This run uses the ASAP7 PDK with modified .lib files. The gates' delay, capacitance and power values were changed, so the results differ from those of the original ASAP7. The other PDK files (.lef, .gds, wire RC) are unchanged.

File: src/rtl/reg_wr_sched_if.sv
// ----------------------------------------------------------------------------
// reg_wr_sched_if
//
// Requester-side bundle for the register-file write-port scheduler. Two
// write-back sources share it:
//   A (ALU write-back):         a_valid, a_addr, a_data  -> scheduler
//                               a_ready                  <- scheduler
//   B (memory-load write-back): b_valid, b_addr, b_data  -> scheduler
//                               b_ready                  <- scheduler
//
// Modports:
//   master - the datapath side that raises requests and watches ready.
//   slave  - the scheduler side that observes requests and returns ready.
//
// Parameter pw sets the address width to pw+1 bits.
// ----------------------------------------------------------------------------
interface reg_wr_sched_if #(
    parameter int unsigned pw = 2
);
    logic          a_valid;
    logic [pw:0]   a_addr;
    logic [7:0]    a_data;
    logic          a_ready;

    logic          b_valid;
    logic [pw:0]   b_addr;
    logic [7:0]    b_data;
    logic          b_ready;

    modport master (
        output a_valid, a_addr, a_data,
        output b_valid, b_addr, b_data,
        input  a_ready, b_ready
    );

    modport slave (
        input  a_valid, a_addr, a_data,
        input  b_valid, b_addr, b_data,
        output a_ready, b_ready
    );
endinterface

File: src/rtl/reg_wr_sched.sv
// ----------------------------------------------------------------------------
// reg_wr_sched
//
// Shares the single write port of the 8-bit register file between two
// requesters (A: ALU write-back, B: memory-load write-back) using round-robin
// arbitration over a valid/ready handshake. After every reset it sweeps the
// whole file writing 0x00 so every register starts from a known value.
//
// Ports:
//   clk_i      clock, rising edge
//   reset_i    synchronous active-high reset, dominates all other inputs
//   freeze_i   core stall; blocks new grants while high
//   req        requester bundle (reg_wr_sched_if.slave)
//   wr_en_o    register-file write enable (registered)
//   wr_addr_o  register-file write address (registered)
//   dat_in_o   register-file write data (registered)
//   busy_o     clear sweep in progress
//   last_b_o   most recent grant went to B
// ----------------------------------------------------------------------------
module reg_wr_sched #(
    parameter int unsigned pw = 2
) (
    input  logic            clk_i,
    input  logic            reset_i,
    input  logic            freeze_i,
    reg_wr_sched_if.slave   req,
    output logic            wr_en_o,
    output logic [pw:0]     wr_addr_o,
    output logic [7:0]      dat_in_o,
    output logic            busy_o,
    output logic            last_b_o
);

    typedef enum logic [0:0] {
        StClear,
        StRun
    } state_e;

    state_e        state_q, state_d;

    logic [pw:0]   clr_ptr_q, clr_ptr_d;
    logic          wr_en_q, wr_en_d;
    logic [pw:0]   wr_addr_q, wr_addr_d;
    logic [7:0]    dat_in_q, dat_in_d;
    logic          last_b_q, last_b_d;

    logic          a_ready, b_ready;
    logic          a_acc, b_acc;
    logic          clr_last;

    assign clr_last = (clr_ptr_q == {(pw + 1){1'b1}});

    // ------------------------------------------------------------------------
    // FSM: state register
    // ------------------------------------------------------------------------
    always_ff @(posedge clk_i) begin
        if (reset_i) begin
            state_q <= StClear;
        end else begin
            state_q <= state_d;
        end
    end

    // ------------------------------------------------------------------------
    // FSM: next state
    // ------------------------------------------------------------------------
    always_comb begin
        state_d = state_q;
        unique case (state_q)
            StClear: if (clr_last) state_d = StRun;
            StRun:   state_d = StRun;
            default: state_d = StClear;
        endcase
    end

    // ------------------------------------------------------------------------
    // FSM: outputs (combinational ready / busy)
    // ------------------------------------------------------------------------
    // A tie goes to whichever requester did not win last; a lone requester is
    // ready whenever the core is not frozen.
    always_comb begin
        busy_o  = 1'b0;
        a_ready = 1'b0;
        b_ready = 1'b0;
        unique case (state_q)
            StClear: begin
                busy_o = 1'b1;
            end
            StRun: begin
                a_ready = !freeze_i && (!req.b_valid || last_b_q);
                b_ready = !freeze_i && (!req.a_valid || !last_b_q);
            end
            default: begin
                busy_o = 1'b1;
            end
        endcase
    end

    assign req.a_ready = a_ready;
    assign req.b_ready = b_ready;

    assign a_acc = req.a_valid && a_ready;
    assign b_acc = req.b_valid && b_ready;

    // ------------------------------------------------------------------------
    // Write-port datapath: next state
    // ------------------------------------------------------------------------
    always_comb begin
        clr_ptr_d = clr_ptr_q;
        wr_en_d   = 1'b0;
        wr_addr_d = wr_addr_q;
        dat_in_d  = dat_in_q;
        last_b_d  = last_b_q;

        if (state_q == StClear) begin
            wr_en_d   = 1'b1;
            wr_addr_d = clr_ptr_q;
            dat_in_d  = 8'h00;
            // Wraps to 0 after the last register; unused until next reset.
            clr_ptr_d = clr_ptr_q + 1'b1;
        end else if (a_acc) begin
            wr_en_d   = 1'b1;
            wr_addr_d = req.a_addr;
            dat_in_d  = req.a_data;
            last_b_d  = 1'b0;
        end else if (b_acc) begin
            wr_en_d   = 1'b1;
            wr_addr_d = req.b_addr;
            dat_in_d  = req.b_data;
            last_b_d  = 1'b1;
        end
    end

    // ------------------------------------------------------------------------
    // Write-port datapath: registers
    // ------------------------------------------------------------------------
    // last_b resets to 1 so A wins the first tie after the sweep.
    always_ff @(posedge clk_i) begin
        if (reset_i) begin
            clr_ptr_q <= '0;
            wr_en_q   <= 1'b0;
            wr_addr_q <= '0;
            dat_in_q  <= 8'h00;
            last_b_q  <= 1'b1;
        end else begin
            clr_ptr_q <= clr_ptr_d;
            wr_en_q   <= wr_en_d;
            wr_addr_q <= wr_addr_d;
            dat_in_q  <= dat_in_d;
            last_b_q  <= last_b_d;
        end
    end

    assign wr_en_o   = wr_en_q;
    assign wr_addr_o = wr_addr_q;
    assign dat_in_o  = dat_in_q;
    assign last_b_o  = last_b_q;

    // The arbiter must never accept both requesters in one cycle.
    always_comb begin
        assert (!(a_acc && b_acc));
    end

endmodule

File: src/flat_wrapper.sv
// flat-port wrapper written by rule: the top's interface ports become plain ports
module reg_wr_sched_flat 
#(
    parameter int unsigned pw = 2
)
  (clk_i, reset_i, freeze_i, wr_en_o, wr_addr_o, dat_in_o, busy_o, last_b_o, req_a_valid, req_a_addr, req_a_data, req_b_valid, req_b_addr, req_b_data, req_a_ready, req_b_ready);
  reg_wr_sched_if #(.pw(pw)) req_i ();
  input  logic clk_i;
  input  logic reset_i;
  input  logic freeze_i;
  output logic wr_en_o;
  output logic [pw:0] wr_addr_o;
  output logic [7:0] dat_in_o;
  output logic busy_o;
  output logic last_b_o;
  input wire logic [$bits(req_i.a_valid)-1:0] req_a_valid;
  input wire logic [$bits(req_i.a_addr)-1:0] req_a_addr;
  input wire logic [$bits(req_i.a_data)-1:0] req_a_data;
  input wire logic [$bits(req_i.b_valid)-1:0] req_b_valid;
  input wire logic [$bits(req_i.b_addr)-1:0] req_b_addr;
  input wire logic [$bits(req_i.b_data)-1:0] req_b_data;
  output wire logic [$bits(req_i.a_ready)-1:0] req_a_ready;
  output wire logic [$bits(req_i.b_ready)-1:0] req_b_ready;
  assign req_i.a_valid = req_a_valid;
  assign req_i.a_addr = req_a_addr;
  assign req_i.a_data = req_a_data;
  assign req_i.b_valid = req_b_valid;
  assign req_i.b_addr = req_b_addr;
  assign req_i.b_data = req_b_data;
  assign req_a_ready = req_i.a_ready;
  assign req_b_ready = req_i.b_ready;
  reg_wr_sched #(.pw(pw)) u_core (.clk_i(clk_i), .reset_i(reset_i), .freeze_i(freeze_i), .req(req_i), .wr_en_o(wr_en_o), .wr_addr_o(wr_addr_o), .dat_in_o(dat_in_o), .busy_o(busy_o), .last_b_o(last_b_o));
endmodule
File: config.mk
export PLATFORM = asap7
export DESIGN_NAME = reg_wr_sched_flat
export DESIGN_NICKNAME = d
export VERILOG_FILES = /design/src/rtl/reg_wr_sched_if.sv /design/src/rtl/reg_wr_sched.sv /design/src/flat_wrapper.sv
export SDC_FILE = /design/constraint.sdc
export NUM_CORES = 1
export LEC_CHECK = 0
export ABC_AREA = 1
export BUFFER_PORTS_ARGS = -buffer_cell BUFx2_ASAP7_75t_R
export CELL_PAD_IN_SITES_DETAIL_PLACEMENT = 1
export CELL_PAD_IN_SITES_GLOBAL_PLACEMENT = 1
export CORE_MARGIN = 1
export CORE_UTILIZATION = 24
export CORNER = WC
export CTS_CLUSTER_DIAMETER = 50
export DETAILED_ROUTE_END_ITERATION = 16
export GPL_TIMING_DRIVEN = 0
export PLACE_DENSITY = 0.6
export SYNTH_ARGS = -nofsm -noshare
export SYNTH_HDL_FRONTEND = slang
export SYNTH_SLANG_ARGS = --single-unit
export WC_NLDM_LIB_FILES = /design/modified/asap7sc7p5t_AO_RVT_SS_nldm_211120.lib /design/modified/asap7sc7p5t_INVBUF_RVT_SS_nldm_220122.lib /design/modified/asap7sc7p5t_OA_RVT_SS_nldm_211120.lib /design/modified/asap7sc7p5t_SIMPLE_RVT_SS_nldm_211120.lib /design/modified/asap7sc7p5t_SEQ_RVT_SS_nldm_220123.lib
File: constraint.sdc
# times in ps, capacitances in fF
create_clock -name clk_i -period 370 [get_ports clk_i]
set_input_delay 74 -clock clk_i [delete_from_list [all_inputs] [get_ports clk_i]]
set_output_delay 74 -clock clk_i [all_outputs]
set_load 10 [all_outputs]
File: asap7_excerpts/config.mk
# Excerpt of asap7/config.mk
# The design's config.mk overrides what is set with ?=.
export DONT_USE_CELLS          = *x1p*_ASAP7* *xp*_ASAP7*
export DONT_USE_CELLS          += SDF* ICG*
export MIN_ROUTING_LAYER       ?= M2
export MIN_CLK_ROUTING_LAYER   ?= M4
export MAX_ROUTING_LAYER       ?= M7
File: asap7_excerpts/tech.lef
# Excerpt of asap7/lef/asap7_tech_1x_201209.lef
LAYER M1
  TYPE ROUTING ;
  DIRECTION VERTICAL ;
  PITCH 0.036 ;
  WIDTH 0.018 ;
END M1
LAYER M2
  TYPE ROUTING ;
  DIRECTION HORIZONTAL ;
  WIDTH 0.018 ;
  PITCH 0.045 0.036 ;
END M2
LAYER M3
  TYPE ROUTING ;
  DIRECTION VERTICAL ;
  PITCH 0.036 ;
  WIDTH 0.018 ;
END M3
LAYER M4
  TYPE ROUTING ;
  DIRECTION HORIZONTAL ;
  PITCH 0.048 ;
  WIDTH 0.024 ;
END M4
LAYER M5
  TYPE ROUTING ;
  DIRECTION VERTICAL ;
  PITCH 0.048 ;
  WIDTH 0.024 ;
END M5
LAYER M6
  TYPE ROUTING ;
  DIRECTION HORIZONTAL ;
  PITCH 0.064 ;
  WIDTH 0.032 ;
END M6
LAYER M7
  TYPE ROUTING ;
  DIRECTION VERTICAL ;
  PITCH 0.064 ;
  WIDTH 0.032 ;
  TYPE ROUTING ;
  DIRECTION VERTICAL ;
END M7
# Excerpt of asap7/lef/asap7sc7p5t_28_R_1x_220121a.lef
SITE asap7sc7p5t
  CLASS CORE ;
  SIZE 0.054 BY 0.270 ;
END asap7sc7p5t
File: asap7_excerpts/setRC.tcl
# Excerpt of asap7/setRC.tcl
# kohm/um and fF/um, for estimates until the routed wires are extracted.
set_layer_rc -layer M2 -resistance 4.62311E-02 -capacitance 1.84542E-01
set_layer_rc -layer M3 -resistance 3.63251E-02 -capacitance 1.53955E-01
set_layer_rc -layer M4 -resistance 2.03083E-02 -capacitance 1.89434E-01
set_layer_rc -layer M5 -resistance 1.93005E-02 -capacitance 1.71593E-01
set_layer_rc -layer M6 -resistance 1.18619E-02 -capacitance 1.76146E-01
set_layer_rc -layer M7 -resistance 1.25311E-02 -capacitance 1.47030E-01
set_wire_rc -signal -resistance 3.23151E-02 -capacitance 1.73323E-01
set_wire_rc -clock -resistance 5.13971E-02 -capacitance 1.44549E-01
File: asap7_excerpts/modified/cells.lib
/* modified .lib (not the original values) */
/* An excerpt, not the whole library; the values are the modified ones that the flow read. It holds,
   for a selection of cell families, the type with the most total area after synthesis (run 1). Some
   cells of the worst setup path after synthesis (run 1) are included. Some of that path's arcs have
   their delay table, with only the index points near the path's slews and loads. Further tables are
   examples, with their first few index points only. All files have the units and conditions of the
   first. Everything else is left out. */
/* /design/modified/asap7sc7p5t_AO_RVT_SS_nldm_211120.lib (modified) */
library (asap7sc7p5t_AO_RVT_SS_nldm_211120) {
  delay_model : table_lookup;
  capacitive_load_unit (1,ff);
  leakage_power_unit : "1pW";
  time_unit : "1ps";
  voltage_unit : "1V";
  input_threshold_pct_fall : 50;
  input_threshold_pct_rise : 50;
  nom_voltage : 0.63;
  output_threshold_pct_fall : 50;
  output_threshold_pct_rise : 50;
  slew_lower_threshold_pct_fall : 10;
  slew_lower_threshold_pct_rise : 10;
  slew_upper_threshold_pct_fall : 90;
  slew_upper_threshold_pct_rise : 90;
  lu_table_template (delay_template_7x7_x1) {
    variable_1 : input_net_transition;
    variable_2 : total_output_net_capacitance;
  }
  power_lut_template (power_template_7x7_x1) {
    variable_1 : input_transition_time;
    variable_2 : total_output_net_capacitance;
  }
  cell (AOI21x1_ASAP7_75t_R) {
    area : 0.11664;
    leakage_power () {
      value : 2387.58;
    }
    pin (Y) {
      direction : output;
      function : "(!A1 * !B) + (!A2 * !B)";
      timing () {
        related_pin : "A2";
        timing_sense : negative_unate;
        timing_type : combinational;
        cell_rise (delay_template_7x7_x1) {
          index_1 ("5, 10, 20");
          index_2 ("0.36, 0.72, 1.44");
          values ( \
            "9.38317, 11.1285, 14.5841", \
            "10.4306, 12.1907, 15.658", \
            "12.318, 14.1166, 17.5829" \
          );
        }
      }
      internal_power () {
        related_pin : "B";
        when : "(!A1 * !A2)";
        rise_power (power_template_7x7_x1) {
          index_1 ("5, 10");
          index_2 ("0.36, 0.72, 1.44");
          values ( \
            "0.208678, 0.211233, 0.213719", \
            "0.205082, 0.206437, 0.209954" \
          );
        }
      }
    }
    pin (A1) {
      direction : input;
      capacitance : 1.35887;
    }
    pin (A2) {
      direction : input;
      capacitance : 1.16866;
    }
    pin (B) {
      direction : input;
      capacitance : 1.40758;
    }
  }
}
/* /design/modified/asap7sc7p5t_INVBUF_RVT_SS_nldm_220122.lib (modified) */
library (asap7sc7p5t_INVBUF_RVT_SS_nldm_211120) {
  lu_table_template (delay_template_7x7_x1) {
    variable_1 : input_net_transition;
    variable_2 : total_output_net_capacitance;
  }
  power_lut_template (power_template_7x7_x1) {
    variable_1 : input_transition_time;
    variable_2 : total_output_net_capacitance;
  }
  cell (BUFx12f_ASAP7_75t_R) {
    area : 0.26244;
    leakage_power () {
      value : 10070.7;
    }
    pin (Y) {
      direction : output;
      function : "A";
    }
    pin (A) {
      direction : input;
      capacitance : 2.87204;
    }
  }
  cell (BUFx3_ASAP7_75t_R) {
    area : 0.08748;
    pin (Y) {
      direction : output;
      function : "A";
      timing () {
        related_pin : "A";
        timing_sense : positive_unate;
        timing_type : combinational;
        cell_fall (delay_template_7x7_x1) {
          index_1 ("10, 20");
          index_2 ("2.88, 5.76, 11.52, 23.04");
          values ( \
            "17.5929, 20.9207, 26.8162, 37.9908", \
            "19.751, 23.0869, 28.9873, 40.1707" \
          );
        }
      }
    }
    pin (A) {
      direction : input;
      capacitance : 0.775773;
    }
  }
  cell (INVx1_ASAP7_75t_R) {
    area : 0.04374;
    leakage_power () {
      value : 1089.02;
    }
    pin (Y) {
      direction : output;
      function : "!A";
      internal_power () {
        related_pin : "A";
        rise_power (power_template_7x7_x1) {
          index_1 ("5, 10");
          index_2 ("0.72, 1.44");
          values ( \
            "0.0882081, 0.0895698", \
            "0.0856866, 0.0876275" \
          );
        }
      }
    }
    pin (A) {
      direction : input;
      capacitance : 0.636643;
    }
  }
  cell (INVx4_ASAP7_75t_R) {
    area : 0.08748;
    pin (Y) {
      direction : output;
      function : "!A";
      timing () {
        related_pin : "A";
        timing_sense : negative_unate;
        timing_type : combinational;
        cell_fall (delay_template_7x7_x1) {
          index_1 ("160, 320");
          index_2 ("2.88, 5.76");
          values ( \
            "21.1886, 28.8242", \
            "28.3587, 39.2078" \
          );
        }
      }
    }
    pin (A) {
      direction : input;
      capacitance : 2.38803;
    }
  }
}
/* /design/modified/asap7sc7p5t_OA_RVT_SS_nldm_211120.lib (modified) */
library (asap7sc7p5t_OA_RVT_SS_nldm_211120) {
  lu_table_template (delay_template_7x7_x1) {
    variable_1 : input_net_transition;
    variable_2 : total_output_net_capacitance;
  }
  cell (OA21x2_ASAP7_75t_R) {
    area : 0.10206;
    leakage_power () {
      value : 3568.82;
    }
    pin (Y) {
      direction : output;
      function : "(A1 * B) + (A2 * B)";
      timing () {
        related_pin : "A1";
        timing_sense : positive_unate;
        timing_type : combinational;
        cell_rise (delay_template_7x7_x1) {
          index_1 ("5, 10");
          index_2 ("1.44, 2.88, 5.76");
          values ( \
            "22.648, 26.9996, 34.595", \
            "23.7963, 28.154, 35.7518" \
          );
        }
      }
    }
    pin (A1) {
      direction : input;
      capacitance : 0.754117;
    }
    pin (A2) {
      direction : input;
      capacitance : 0.798098;
    }
    pin (B) {
      direction : input;
      capacitance : 0.781464;
    }
  }
}
/* /design/modified/asap7sc7p5t_SIMPLE_RVT_SS_nldm_211120.lib (modified) */
library (asap7sc7p5t_SIMPLE_RVT_SS_nldm_211120) {
  lu_table_template (delay_template_7x7_x1) {
    variable_1 : input_net_transition;
    variable_2 : total_output_net_capacitance;
  }
  cell (AND2x2_ASAP7_75t_R) {
    area : 0.08748;
    leakage_power () {
      value : 3432.86;
    }
    pin (Y) {
      direction : output;
      function : "(A * B)";
    }
    pin (A) {
      direction : input;
      capacitance : 0.460921;
    }
    pin (B) {
      direction : input;
      capacitance : 0.5051;
    }
  }
  cell (AND3x4_ASAP7_75t_R) {
    area : 0.20412;
    pin (Y) {
      direction : output;
      function : "(A * B * C)";
      timing () {
        related_pin : "A";
        timing_sense : positive_unate;
        timing_type : combinational;
        cell_fall (delay_template_7x7_x1) {
          index_1 ("5, 10, 20");
          index_2 ("2.88, 5.76, 11.52");
          values ( \
            "20.8672, 23.9456, 28.9901", \
            "21.8117, 24.8898, 29.9361", \
            "23.8237, 26.8982, 31.9475" \
          );
        }
      }
    }
    pin (A) {
      direction : input;
      capacitance : 0.957541;
    }
    pin (B) {
      direction : input;
      capacitance : 0.914269;
    }
    pin (C) {
      direction : input;
      capacitance : 0.947086;
    }
  }
  cell (NAND2x1_ASAP7_75t_R) {
    area : 0.08748;
    leakage_power () {
      value : 1356.47;
    }
    pin (Y) {
      direction : output;
      function : "(!A) + (!B)";
      timing () {
        related_pin : "B";
        timing_sense : negative_unate;
        timing_type : combinational;
        cell_fall (delay_template_7x7_x1) {
          index_1 ("10, 20, 40, 80");
          index_2 ("0.72, 1.44");
          values ( \
            "7.16625, 9.32352", \
            "9.14704, 11.6052", \
            "11.8069, 15.1825", \
            "15.1137, 19.7442" \
          );
        }
      }
    }
    pin (A) {
      direction : input;
      capacitance : 1.27636;
    }
    pin (B) {
      direction : input;
      capacitance : 1.27573;
    }
  }
  cell (NOR2x1_ASAP7_75t_R) {
    area : 0.08748;
    leakage_power () {
      value : 1501.31;
    }
    pin (Y) {
      direction : output;
      function : "(!A * !B)";
      timing () {
        related_pin : "A";
        timing_sense : negative_unate;
        timing_type : combinational;
        cell_rise (delay_template_7x7_x1) {
          index_1 ("5, 10, 20");
          index_2 ("0.72, 1.44");
          values ( \
            "15.0603, 20.0824", \
            "16.8229, 21.8823", \
            "19.8744, 24.9715" \
          );
        }
      }
    }
    pin (A) {
      direction : input;
      capacitance : 1.07183;
    }
    pin (B) {
      direction : input;
      capacitance : 1.08945;
    }
  }
  cell (OR4x1_ASAP7_75t_R) {
    area : 0.10206;
    leakage_power () {
      value : 1270.53;
    }
    pin (Y) {
      direction : output;
      function : "(A) + (B) + (C) + (D)";
      timing () {
        related_pin : "A";
        timing_sense : positive_unate;
        timing_type : combinational;
        cell_rise (delay_template_7x7_x1) {
          index_1 ("5, 10, 20");
          index_2 ("0.72, 1.44");
          values ( \
            "13.3399, 16.7168", \
            "14.6367, 18.0142", \
            "17.0834, 20.468" \
          );
        }
      }
    }
    pin (A) {
      direction : input;
      capacitance : 0.819902;
    }
    pin (B) {
      direction : input;
      capacitance : 0.754622;
    }
    pin (C) {
      direction : input;
      capacitance : 0.748662;
    }
    pin (D) {
      direction : input;
      capacitance : 0.77692;
    }
  }
}
/* /design/modified/asap7sc7p5t_SEQ_RVT_SS_nldm_220123.lib (modified) */
library (asap7sc7p5t_SEQ_RVT_SS_nldm_220123) {
  lu_table_template (delay_template_7x7) {
    variable_1 : input_net_transition;
    variable_2 : total_output_net_capacitance;
  }
  power_lut_template (passive_power_template_7x1) {
    variable_1 : input_transition_time;
  }
  cell (DFFHQNx1_ASAP7_75t_R) {
    area : 0.2916;
    leakage_power () {
      value : 3148.24;
    }
    pin (QN) {
      direction : output;
      function : "IQN";
      timing () {
        related_pin : "CLK";
        timing_sense : non_unate;
        timing_type : rising_edge;
        cell_rise (delay_template_7x7) {
          index_1 ("5, 10, 20");
          index_2 ("11.52, 23.04");
          values ( \
            "154.083, 230.982", \
            "155.963, 232.861", \
            "159.78, 236.682" \
          );
        }
      }
    }
    pin (CLK) {
      direction : input;
      capacitance : 0.5181;
      internal_power () {
        when : "(!D * !QN)";
        fall_power (passive_power_template_7x1) {
          index_1 ("5, 10, 20");
          values ( \
            "0.446789, 0.444707, 0.440651" \
          );
        }
      }
    }
    pin (D) {
      direction : input;
      capacitance : 0.608682;
    }
    ff (IQN,IQNN) {
      clocked_on : "CLK";
      next_state : "!D";
    }
  }
}
(results with the modified .lib)
After elaboration in Yosys (flattened, before gate mapping):

Index checks and enable logic that the tools add are counted.

* register bits after elaboration: 17

* $add $sub $neg: 1
* equal/unequal tests: 2
* multiplexer cells: 15
* bitwise operators: 1
* reduce and logical (&&, ||, !) cells: 13

Operator list (number)
* 8-bit 2-to-1 mux: 2
* 1-bit 2-to-1 mux: 9
* 3-bit 2-to-1 mux: 3
* 1-bit logical AND: 4
* 1-bit zero test: 4
* 3-bit by 1-bit adder with 3-bit output, second input constant: 1
* 3-bit == test, second input constant: 1
* 3-bit != test, second input constant: 1
* 1-bit logical OR: 2
* 1-bit one-hot mux with 2 select lines: 1
* 2-bit AND reduction: 1
* 2-bit nonzero test: 1
* 2-bit OR reduction: 1
* 1-bit inverter: 1

Longest topological paths before layout:

Gate-level depths: netlist (run 1).

* depth after elaboration: 8
* gate-level depth with buffers: 8
* gate-level depth less buffers: 7

Worst setup path before layout (run 1):

Ideal clock, no wire load.

* path kind: flip-flop to flip-flop
* start: reg u_core.state_q
* end: reg u_core.wr_addr_q[0], in the netlist u_core.wr_addr_o[0]
* arrival: 306.2 ps
* slack: 33.6 ps
* cell stages (with the launch flop): 8
* period minus slack after synthesis: 336.4 ps
* cells stage by stage: DFFHQNx1 -> INVx4 -> AND2x4 -> AND3x4 -> BUFx3 -> AOI21x1 -> NAND2x1 -> AOI21x1

* word-level cells in the longest chain between the ends: 4
* elaborated cells on any way between the ends: 7

Ends and longest elaborated chain
* from (decl): line reg_wr_sched.sv:39 `state_e state_q, state_d;`
* from (signal assigned): line reg_wr_sched.sv:58 `state_q <= StClear;`
* from (signal assigned): line reg_wr_sched.sv:60 `state_q <= state_d;`
* 1-bit 2-to-1 mux: line reg_wr_sched.sv:85 `unique case (state_q)`
* 1-bit logical AND: line reg_wr_sched.sv:102 `assign a_acc = req.a_valid && a_ready;`
* 3-bit 2-to-1 mux: line reg_wr_sched.sv:121 `end else if (a_acc) begin`
* 3-bit 2-to-1 mux: line reg_wr_sched.sv:115 `if (state_q == StClear) begin`
* to (signal assigned): line reg_wr_sched.sv:148 `wr_addr_q <= wr_addr_d;`
* to (decl): line reg_wr_sched.sv:43 `logic [pw:0] wr_addr_q, wr_addr_d;`

Parallel ways exist; a longest one is shown, timed or not.
A chain may end at the register's enable or synchronous reset.

Worst setup path in the final report (run 1):

* start: reg u_core.state_q
* end: out req_b_ready

* word-level cells in the longest chain between the ends: 1

Ends and longest elaborated chain
* 1-bit 2-to-1 mux: line reg_wr_sched.sv:85
* to (decl): line flat_wrapper.sv:23 `output wire logic [$bits(req_i.b_ready)-1:0] req_b_ready;`

Every way passes these cells.

Use of the excerpt's cells after synthesis (run 1):

Cells by type
* DFFHQNx1: number 17, area of all instances 4.957 um^2
* AOI21x1: number 25, area of all instances 2.916 um^2
* INVx1: number 31, area of all instances 1.356 um^2
* AND2x2: number 13, area of all instances 1.137 um^2
* BUFx12f: number 2, area of all instances 0.525 um^2
* NAND2x1: number 6, area of all instances 0.525 um^2
* AND3x4: number 1, area of all instances 0.204 um^2
* OA21x2: number 2, area of all instances 0.204 um^2
* BUFx3: number 2, area of all instances 0.175 um^2
* INVx4: number 2, area of all instances 0.175 um^2
* OR4x1: number 1, area of all instances 0.102 um^2
* NOR2x1: number 1, area of all instances 0.087 um^2
* types not in the excerpt (7): number 22, area of all instances 2.143 um^2
* total: number 125, area of all instances 14.507 um^2

Cell delays on the worst setup path before layout (run 1):

Ideal clock, no wire load.

* path kind: flip-flop to flip-flop
* launch clock arrival: 0.0 ps

Arcs
* DFFHQNx1: arc CLK -> QN, transitions rise -> rise, slew at the input 0.0 ps, fanout 5, load 13.77 fF, cell delay 167.2 ps
* INVx4: arc A -> Y, transitions rise -> fall, slew at the input 214.3 ps, fanout 6, load 5.53 fF, cell delay 31.7 ps
* AND2x4: arc A -> Y, transitions fall -> fall, slew at the input 37.6 ps, fanout 4, load 3.20 fF, cell delay 24.1 ps
* AND3x4: arc A -> Y, transitions fall -> fall, slew at the input 9.5 ps, fanout 3, load 2.50 fF, cell delay 21.3 ps
* BUFx3: arc A -> Y, transitions fall -> fall, slew at the input 10.5 ps, fanout 10, load 7.03 fF, cell delay 22.3 ps
* AOI21x1: arc A2 -> Y, transitions fall -> rise, slew at the input 18.0 ps, fanout 1, load 1.28 fF, cell delay 16.4 ps
* NAND2x1: arc B -> Y, transitions rise -> fall, slew at the input 22.5 ps, fanout 1, load 1.17 fF, cell delay 11.1 ps
* AOI21x1: arc A2 -> Y, transitions fall -> rise, slew at the input 12.3 ps, fanout 1, load 0.61 fF, cell delay 12.1 ps

* arrival: 306.2 ps
* data required time: 339.8 ps
* slack: 33.6 ps

(results with the modified .lib)
==> out/metrics.yaml, run 1 <==
status:
  status: "completed"
clock_network:
  h-tree-depth: 1
  cts_tree: "built"
  cts_root_buf: "BUFx2"
  numCtsBuffers: 3
  clk_latency_ps: 40
  cts_hold_buf: 0
  post_cts_resized: 0
  cts_sinks: 17
  cts_setup_buffers: 0
  cts.clk_slew.worst_paths_ps: 31
  clock_path_buffers: 2
place:
  io_buffers: 41
  dpl.hpwl_um: 271.5
  post_dp_cell_area_um2: 19.13
  post-place-cells: 222
  gp_congestion: 0.4982
floorplan:
  fp.dieH_um: 9.774
  initial_core_util_pct: 24.85
  core_area_um2: 58.38
  dieArea_um2: 95.53
  dieWidth_um: 9.774
  design.portCount: 43
  core.rowCount: 28
synth:
  ys_ff_latch: 17
  avgSynthCellArea_um2: 0.1161
  synth_compound_area_share_pct: 31.46
  yosys-top-cells-area: "DFFHQNx1 (34%), AOI21x1 (20%), INVx1 (9.3%)"
  synth_simple_gate_area_share_pct: 18.59
  ys_warn_count: 1
  synthAdderAreaFrac_pct: 0
  yosysSeqAreaShare_pct: 34.17
  yosysTopAreaCell: "DFFHQNx1"
  yosysTopAreaCellShare_pct: 34.17
  syn_inst: 125
  syn_area_um2: 14.51
  synth_nets: 152
  synth_comb_area_leader: "compound AO/OA/AOI/OAI gates"
  synth_xor_area_share_pct: 0
  synth.distinct_cells: 19
routing:
  num_vias: 1101
  wl_per_cell_um: 1.442
  ant_nets: 0
  wirelength_um: 326
  drcViolationCount: 0
  dr.pass1.iters: 2
  drt_iter0_markers: 3
  via_per_inst: 4.872
worst_setup_path:
  required_ps: 296
  cp_max_fo: 6
  cpMaxStageDelayCell: "DFFHQNx1"
  cp_cell_sequence: "INVx4 > AND2x4 > OA21x2 > BUFx2"
  end_kind: "primary output"
  critical_path_class: "reg2out"
  arrival_ps: 262
  cp_slowest_stage_delay_ps: 118
  crit_path_start_kind: "flop"
timing:
  rsz0062_at_grt: "false"
  min_period_ps: 335.9
  clock_skew_ps: 3.526
  slew_violations: 0
  setup_viol: 0
  finalSetupTns_ps: 0
  slew_headroom_pct: 70.58
  timing.final.crit_share_pct: 90.80
  finalHoldViolCount: 0
  worst_pin_slew_ps: 94.15
  fmax_mhz: 2977
global_routing:
  grt_pass1_wl_um: 542
  overflow: 0
  grt_start_max_net_pins: 11
  track_usage_pct: 4.461
  grt_pass1_vias: 1195
flow_run:
  maxCapViolations: 0
min_path:
  min_path_type: "in2reg"
power:
  p_leak_nw: 314.3
  p_per_area_nw_per_um2: 4042
  max-vdd-ir-drop_v: 0.0007835
finish:
  antenna_cells: 0
  nets: 198
  final_cells: 226
  drive_above_1_share_pct: 41.76
  final_area_um2: 19.39
  area_delta_synth_final_pct: 33.67
registers in the layout (all words and copies together) (netlist names):
signal	cells
u_core.wr_addr_o	3
u_core.last_b_o	1
u_core.clr_ptr_q	3
u_core.state_q	1
u_core.wr_en_o	1
u_core.dat_in_o	8
worst paths after layout:
path                        from                   to  slack (ps)  cells past startpoint
max               u_core.state_q          req_b_ready          34                      4
min                      reset_i  u_core.wr_addr_o[1]          38                      2
max reg2reg       u_core.state_q   u_core.dat_in_o[3]          95                      7
min reg2reg  u_core.wr_addr_o[1]  u_core.wr_addr_o[1]          90                      3
area by class of cell:
| type | count | area, um^2 |
|---|---|---|
| buffer | 4 | 0.6998 |
| timing repair buffer | 41 | 2.989 |
| multi-input combinational | 70 | 7.261 |
| fill | 365 | 38.99 |
| clock buffer | 3 | 0.2187 |
| clock inverter | 1 | 0.04374 |
| sequential | 17 | 4.957 |
| tap | 56 | 1.633 |
| inverter | 34 | 1.589 |
worst max-delay path: cells and delay by family, from the launching register on:
kind | cells | cell delay, ps
AOI/OAI and AO/OA | 1 | 23
buffers and inverters | 2 | 57
DFF | 1 | 118
and+or+nand+nor | 1 | 21
cells in the mapped netlist:
cell,number
OR4x1,1
BUFx3,2
NAND2x1,6
OR2x2,1
OA21x2,2
INVx2,1
INVx1,31
AOI221x1,1
AND2x4,2
AND2x2,13
AND3x1,3
AOI21x1,25
INVx4,2
AO21x1,13
DFFHQNx1,17
BUFx12f,2
AO21x2,1
AND3x4,1
NOR2x1,1
per-layer routing:
| layer | share of wire [%] | wire length, um | global-route usage, % | up-vias |
|---|---|---|---|---|
| M7 | 0 | 0 | 0 | - |
| M6 | 0 | 0 | 0 | 0 |
| M5 | 6.1 | 20 | 2.664 | 0 |
| M4 | 7.4 | 24 | 1.466 | 17 |
| M3 | 44 | 144 | 8.403 | 55 |
| M2 | 42 | 136 | 9.358 | 553 |
| M1 | - | - | - | 476 |
power by group:
part / internal [mW] / leakage (nW) / total, mW / switching, mW
registers: 0.0435 / 45.4 / 0.0443 / 0.000763
clock network: 0.00558 / 3.06 / 0.0210 / 0.0154
logic: 0.00491 / 266 / 0.0130 / 0.00782
total: 0.0540 / 314 / 0.0784 / 0.0240
kinds of logic (layout without fill, tap and decap cells):
kind of cell / Yosys count / count (layout)
buf+inv: 38 / 83
compound gates: 42 / 42
flops: 17 / 17
simple gates: 28 / 28
cells in the final DEF, fill, tap and decap left out:
master	n
AND2x2	13
AND2x4	2
AND3x1	3
AND3x4	1
AO21x1	13
AO21x2	1
AOI21x1	25
AOI221x1	1
BUFx12f	2
BUFx2	44
BUFx3	2
DFFHQNx1	17
INVx1	32
INVx2	1
INVx4	2
NAND2x1	6
NOR2x1	1
OA21x2	2
OR2x2	1
OR4x1	1
stage by stage:
stage / power [mW] / hold WS [ps] / utilization, % / worst slack, ps
global placement: 0.05887 / 88.70 / 32.77 / 87.56
floorplan: 0.05404 / 79.31 / - / 33.59
finish: 0.07837 / 38.30 / 33.22 / 34.05
CTS: 0.07944 / 37.60 / 33.22 / 31.42
detailed placement: 0.05903 / 89.24 / 32.77 / 85.24
global route: 0.08108 / 36.11 / 33.22 / 25.32
No activity file was read; power rests on OpenSTA's default activity.
==> run 2, diff against run 1 <==
--- a/config.mk
+++ b/config.mk
@@ -15,7 +15,7 @@
 export CTS_CLUSTER_DIAMETER = 50
 export DETAILED_ROUTE_END_ITERATION = 16
 export GPL_TIMING_DRIVEN = 0
-export PLACE_DENSITY = 0.6
+export PLACE_DENSITY = 0.55
 export SYNTH_ARGS = -nofsm -noshare
 export SYNTH_HDL_FRONTEND = slang
 export SYNTH_SLANG_ARGS = --single-unit
(results with the modified .lib)
==> run 2 against run 1 <==
Register-to-register slack improved by 3 ps; utilization unchanged; critical endpoint is now req_a_ready; sequential power about the same; non-clock buffer count stayed put; count of clock-buffer cells in the layout stayed put; largest cell class unchanged; highest routed layer unchanged.
==> out/metrics.yaml, run 2 (same netlist as run 1, synthesis figures left out) <==
status:
  status: "completed"
clock_network:
  cts_setup_buffers: 0  # unchanged
  cts_hold_buf: 0  # unchanged
  post_cts_resized: 0  # unchanged
  cts_root_buf: "BUFx2"
  h-tree-depth: 1  # unchanged
  numCtsBuffers: 3  # unchanged
  cts_sinks: 17  # unchanged
  clk_latency_ps: 40  # about the same
  cts_tree: "built"
  cts.clk_slew.worst_paths_ps: 31  # about the same
  clock_path_buffers: 2  # unchanged
worst_setup_path:
  arrival_ps: 261  # about the same
  reg2reg_from: "u_core.state_q"
  critical_path_class: "reg2out"
  rr_worst_depth: 7  # unchanged
  end_kind: "primary output"
  crit_start: "u_core.state_q"
  required_ps: 296  # about the same
  r2r_slack_ps: 98  # +3 ps
  cp_max_fo: 6  # unchanged
  r2r_end: "u_core.dat_in_o[0]"
  crit_path_start_kind: "flop"
routing:
  drt_iter0_markers: 4  # +1
  drcViolationCount: 0  # unchanged
  wl_per_cell_um: 1.438  # -0.31%
  wirelength_um: 325  # -0.31%
  via_per_inst: 4.991  # +2.5%
  ant_nets: 0  # unchanged
  dr.pass1.iters: 2  # unchanged
  num_vias: 1128  # +2.5%
timing:
  rsz0062_at_grt: "false"
  finalHoldViolCount: 0  # unchanged
  slew_headroom_pct: 71.96  # +1.4 points
  fmax_mhz: 2986  # +0.32%
  min_period_ps: 334.9  # -1.082 ps
  finalSetupTns_ps: 0  # unchanged
  timing.final.crit_share_pct: 90.50  # -0.29 points
  setup_slack_ps: 35.13  # +1.082 ps
  worst_pin_slew_ps: 89.72  # -4.436 ps
  clock_skew_ps: 3.639  # +0.1125 ps
  setup_viol: 0  # unchanged
  slew_violations: 0  # unchanged
flow_run:
  maxCapViolations: 0  # unchanged
global_routing:
  grt_pass1_vias: 1200  # +0.42%
  grt_start_max_net_pins: 11  # unchanged
  overflow: 0  # unchanged
  track_usage_pct: 4.335  # -0.13 points
  grt_pass1_wl_um: 527  # -2.8%
finish:
  mostFrequentLayoutCells: "BUFx2 (44), INVx1 (32), AOI21x1 (25)"
  multi_input_area_um2: 7.261  # unchanged
  area_delta_synth_final_pct: 33.67  # unchanged
  final_common_cell: "BUFx2"
  nets: 198  # unchanged
  drive_above_1_share_pct: 41.76  # unchanged
  regArea_um2: 4.957  # unchanged
  largest_reg_flops: 8  # unchanged
  nFillCells: 386  # +5.8%
  antenna_cells: 0  # unchanged
min_path:
  hold_start: "reset_i"
  min_path_type: "in2reg"
  min_path_cells: 2  # unchanged
  min_to: "u_core.wr_addr_o[2]"
floorplan:
  dieArea_um2: 95.53  # unchanged
  initial_core_util_pct: 24.85  # unchanged
  core_area_um2: 58.38  # unchanged
  design.portCount: 43  # unchanged
  dieWidth_um: 9.774  # unchanged
  fp.dieH_um: 9.774  # unchanged
  core.rowCount: 28  # unchanged
place:
  dpl.hpwl_um: 265.7  # -2.1%
  dp_slack_ps: 85.67  # +0.4299 ps
  gp_congestion: 0.4887  # -1.9%
  io_buffers: 41  # unchanged
power:
  max-vdd-ir-drop_v: 0.0007686  # -1.9%
  p_leak_nw: 314.3  # unchanged
  p_per_area_nw_per_um2: 4030  # -0.29%
run 2: cell counts in the layout (fill, tap and decap cells not counted):
No cell type changed its count.
run 2: metrics by stage:
| step | area (um^2) | util, % | power, mW | hold slack [ps] | instances |
|---|---|---|---|---|---|
| after CTS | 19.39 | 33.22 | 0.07898 | 37.09 | 226 |
| after detailed placement | 19.13 | 32.77 | 0.05903 | 87.87 | 222 |
| final | 19.39 | 33.22 | 0.07814 | 37.87 | 226 |
| after floorplan | 14.51 | - | 0.05404 | 79.31 | 125 |
| after global routing | 19.39 | 33.22 | 0.08058 | 36.47 | 226 |
| after global placement | 19.13 | 32.77 | 0.05897 | 87.55 | 222 |
run 2: layout make-up:
| class | count | area share [%] |
|---|---|---|
| inverters | 34 | 8.195 |
| plain buffers | 4 | 3.609 |
| flip-flops and latches | 17 | 25.56 |
| repair buffers | 41 | 15.41 |
| clock buffers | 3 | 1.128 |
| well taps | 56 | 8.421 |
| clock inverters | 1 | 0.2256 |
| multi-input cells | 70 | 37.44 |
run 2: worst max path at each step:
stage	endpoint	slack (ps)	cells past startpoint
2_1_floorplan	u_core.wr_addr_o[0]	34	7
3_3_place_gp	req_a_ready	87	4
3_5_place_dp	req_a_ready	86	4
4_1_cts	req_a_ready	33	4
5_1_grt	req_a_ready	24	4
6_report	req_a_ready	35	4
run 2: power by group:
group          internal, mW  switching, mW
combinational       0.00491        0.00792
sequential           0.0435       0.000762
clock               0.00558         0.0151
total                0.0540         0.0238
run 2: routing by layer:
metal / wire (um) / GRT usage (%) / vias up
M7: 0 / 0 / -
M6: 0 / 0 / 0
M5: 33 / 3.406 / 0
M4: 20 / 1.341 / 29
M3: 135 / 7.566 / 52
M2: 135 / 9.163 / 571
M1: - / - / 476
run 2: worst max-delay path: stages (launching register included):
cell and delay (ps):
DFFHQNx1 116, INVx4 24, AND2x4 21, AND2x2 23, BUFx2 34
==> run 3, diff against run 2 <==
--- a/config.mk
+++ b/config.mk
@@ -16,6 +16,7 @@
 export DETAILED_ROUTE_END_ITERATION = 16
 export GPL_TIMING_DRIVEN = 0
 export PLACE_DENSITY = 0.55
+export RECOVER_POWER = 50
 export SYNTH_ARGS = -nofsm -noshare
 export SYNTH_HDL_FRONTEND = slang
 export SYNTH_SLANG_ARGS = --single-unit
(results with the modified .lib)
==> run 3 against run 2 <==
Total power about the same; via count up 0.18%; cell count stayed put; global-route usage unchanged; sequential cell count is the same; critical endpoint unchanged; highest routed layer unchanged.
==> out/metrics.yaml, run 3 (same netlist as run 1, synthesis figures left out) <==
finish:
  final_area_um2: 19.33  # -0.30%
  final_common_cell: "BUFx2"
  drive_above_1_share_pct: 41.76  # unchanged
  area_delta_synth_final_pct: 33.27
  antenna_cells: 0  # unchanged
  nets: 198  # unchanged
  final_util_pct: 33.12  # -0.10 points
  mostFrequentLayoutCells: "BUFx2 (44), INVx1 (32), AOI21x1 (25)"
  largest_reg_flops: 8  # unchanged
  final_cells: 226  # unchanged
timing:
  finalHoldViolCount: 0  # unchanged
  min_period_ps: 339.6  # +4.740 ps
  finalSetupTns_ps: 0  # unchanged
  slew_headroom_pct: 71.96  # unchanged
  fmax_mhz: 2945  # -1.4%
  setup_viol: 0  # unchanged
  slew_violations: 0  # unchanged
  setup_slack_ps: 30.39  # -4.740 ps
  clock_skew_ps: 3.639  # unchanged
  worst_pin_slew_ps: 89.72  # unchanged
  rsz0062_at_grt: "false"
  timing.final.crit_share_pct: 91.79  # +1.3 points
worst_setup_path:
  arrival_ps: 266  # +5 ps
  cp_cell_sequence: "INVx4 > AND2x2 > AND2x2 > BUFx2"
  cpMaxStageDelayCell: "DFFHQNx1"
  r2r_slack_ps: 93  # -5 ps
  cp_slowest_stage_delay_ps: 116  # about the same
  cp_max_fo: 6  # unchanged
  crit_path_start_kind: "flop"
  critical_path_class: "reg2out"
  end_kind: "primary output"
  reg2reg_from: "u_core.state_q"
  crit_start: "u_core.state_q"
  rr_worst_depth: 7  # unchanged
  r2r_end: "u_core.dat_in_o[0]"
  required_ps: 296  # about the same
  worstSetupEndpoint: "req_a_ready"
  crit_top_cell: "AND2x2"
power:
  p_per_area_nw_per_um2: 4040  # +0.25%
  p_leak_nw: 311.0  # -1.1%
  max-vdd-ir-drop_v: 0.0007686  # about the same
clock_network:
  cts_root_buf: "BUFx2"
  clock_path_buffers: 2  # unchanged
  cts_hold_buf: 0  # unchanged
  h-tree-depth: 1  # unchanged
  cts_sinks: 17  # unchanged
  post_cts_resized: 0  # unchanged
  cts.clk_slew.worst_paths_ps: 31  # about the same
  clk_latency_ps: 40  # about the same
  cts_tree: "built"
  numCtsBuffers: 3  # unchanged
  cts_setup_buffers: 0  # unchanged
flow_run:
  maxCapViolations: 0  # unchanged
routing:
  drt_iter0_markers: 4  # unchanged
  wl_per_cell_um: 1.438  # unchanged
  drcViolationCount: 0  # unchanged
  num_vias: 1130  # +0.18%
  via_per_inst: 5.000  # +0.18%
  ant_nets: 0  # unchanged
  dr.pass1.iters: 2  # unchanged
  wirelength_um: 325  # unchanged
floorplan:
  initial_core_util_pct: 24.85  # unchanged
  design.portCount: 43  # unchanged
  core.rowCount: 28  # unchanged
  core_area_um2: 58.38  # unchanged
  dieArea_um2: 95.53  # unchanged
  fp.dieH_um: 9.774  # unchanged
  dieWidth_um: 9.774  # unchanged
place:
  post-place-cells: 222  # unchanged
  post_dp_cell_area_um2: 19.13  # unchanged
  dpl.hpwl_um: 265.7  # unchanged
  gp_congestion: 0.4887  # unchanged
  dp_slack_ps: 85.67  # unchanged
  io_buffers: 41  # unchanged
global_routing:
  grt_pass1_vias: 1200  # unchanged
  grt_pass1_wl_um: 527  # unchanged
  track_usage_pct: 4.335  # unchanged
  grt_start_max_net_pins: 11  # unchanged
  overflow: 0  # unchanged
min_path:
  hold_start: "reset_i"
  min_path_type: "in2reg"
status:
  status: "completed"
[run 3: cell count changes in the layout (fill, tap and decap cells not counted)]
cell,before,now
AND2x2,13,14
AND2x4,2,1
[run 3: power breakdown]
part	switching [mW]	internal (mW)	leakage [nW]
Combinational	0.00790	0.00491	262
Sequential	0.000762	0.0435	45.4
Clock	0.0151	0.00558	3.06
[run 3: worst min path at each step]
stage / end / cells after the start / slack (ps)
global route: u_core.wr_addr_o[0] / 2 / 36
finish: u_core.wr_addr_o[2] / 2 / 38
floorplan: u_core.dat_in_o[0] / 2 / 79
global placement: u_core.wr_addr_o[2] / 2 / 88
CTS: u_core.wr_addr_o[2] / 2 / 37
detailed placement: u_core.wr_addr_o[2] / 2 / 88
[run 3: per-layer routing]
metal	part of all wire [%]	track usage, %	up-vias	wire length, um
M1	-	-	476	-
M5	10	3.406	0	33
M3	42	7.566	52	135
M2	42	9.163	573	135
M7	0	0	-	0
M6	0	0	0	0
M4	6.2	1.341	29	20
[run 3: worst max-delay path, delay by kind of cell, from the launching register on]
kind / cells / cell delay (ps)
AND/OR/NAND/NOR: 2 / 49
buffers and inverters: 2 / 58
flip-flops: 1 / 116
[run 3: area by class of cell]
cell class                 count  area [um^2]
multi-input combinational     70        7.203
inverter                      34        1.589
sequential                    17        4.957
buffer                         4       0.6998
tap                           56        1.633
fill                         386        39.05
timing repair buffer          41        2.989
clock buffer                   3       0.2187
clock inverter                 1      0.04374
[run 3: stage by stage]
stage / total power, mW / hold slack, ps
2_1_floorplan: 0.05404 / 79.31
3_3_place_gp: 0.05897 / 87.55
3_5_place_dp: 0.05903 / 87.87
4_1_cts: 0.07898 / 37.09
5_1_grt: 0.08054 / 36.47
6_report: 0.07811 / 37.87
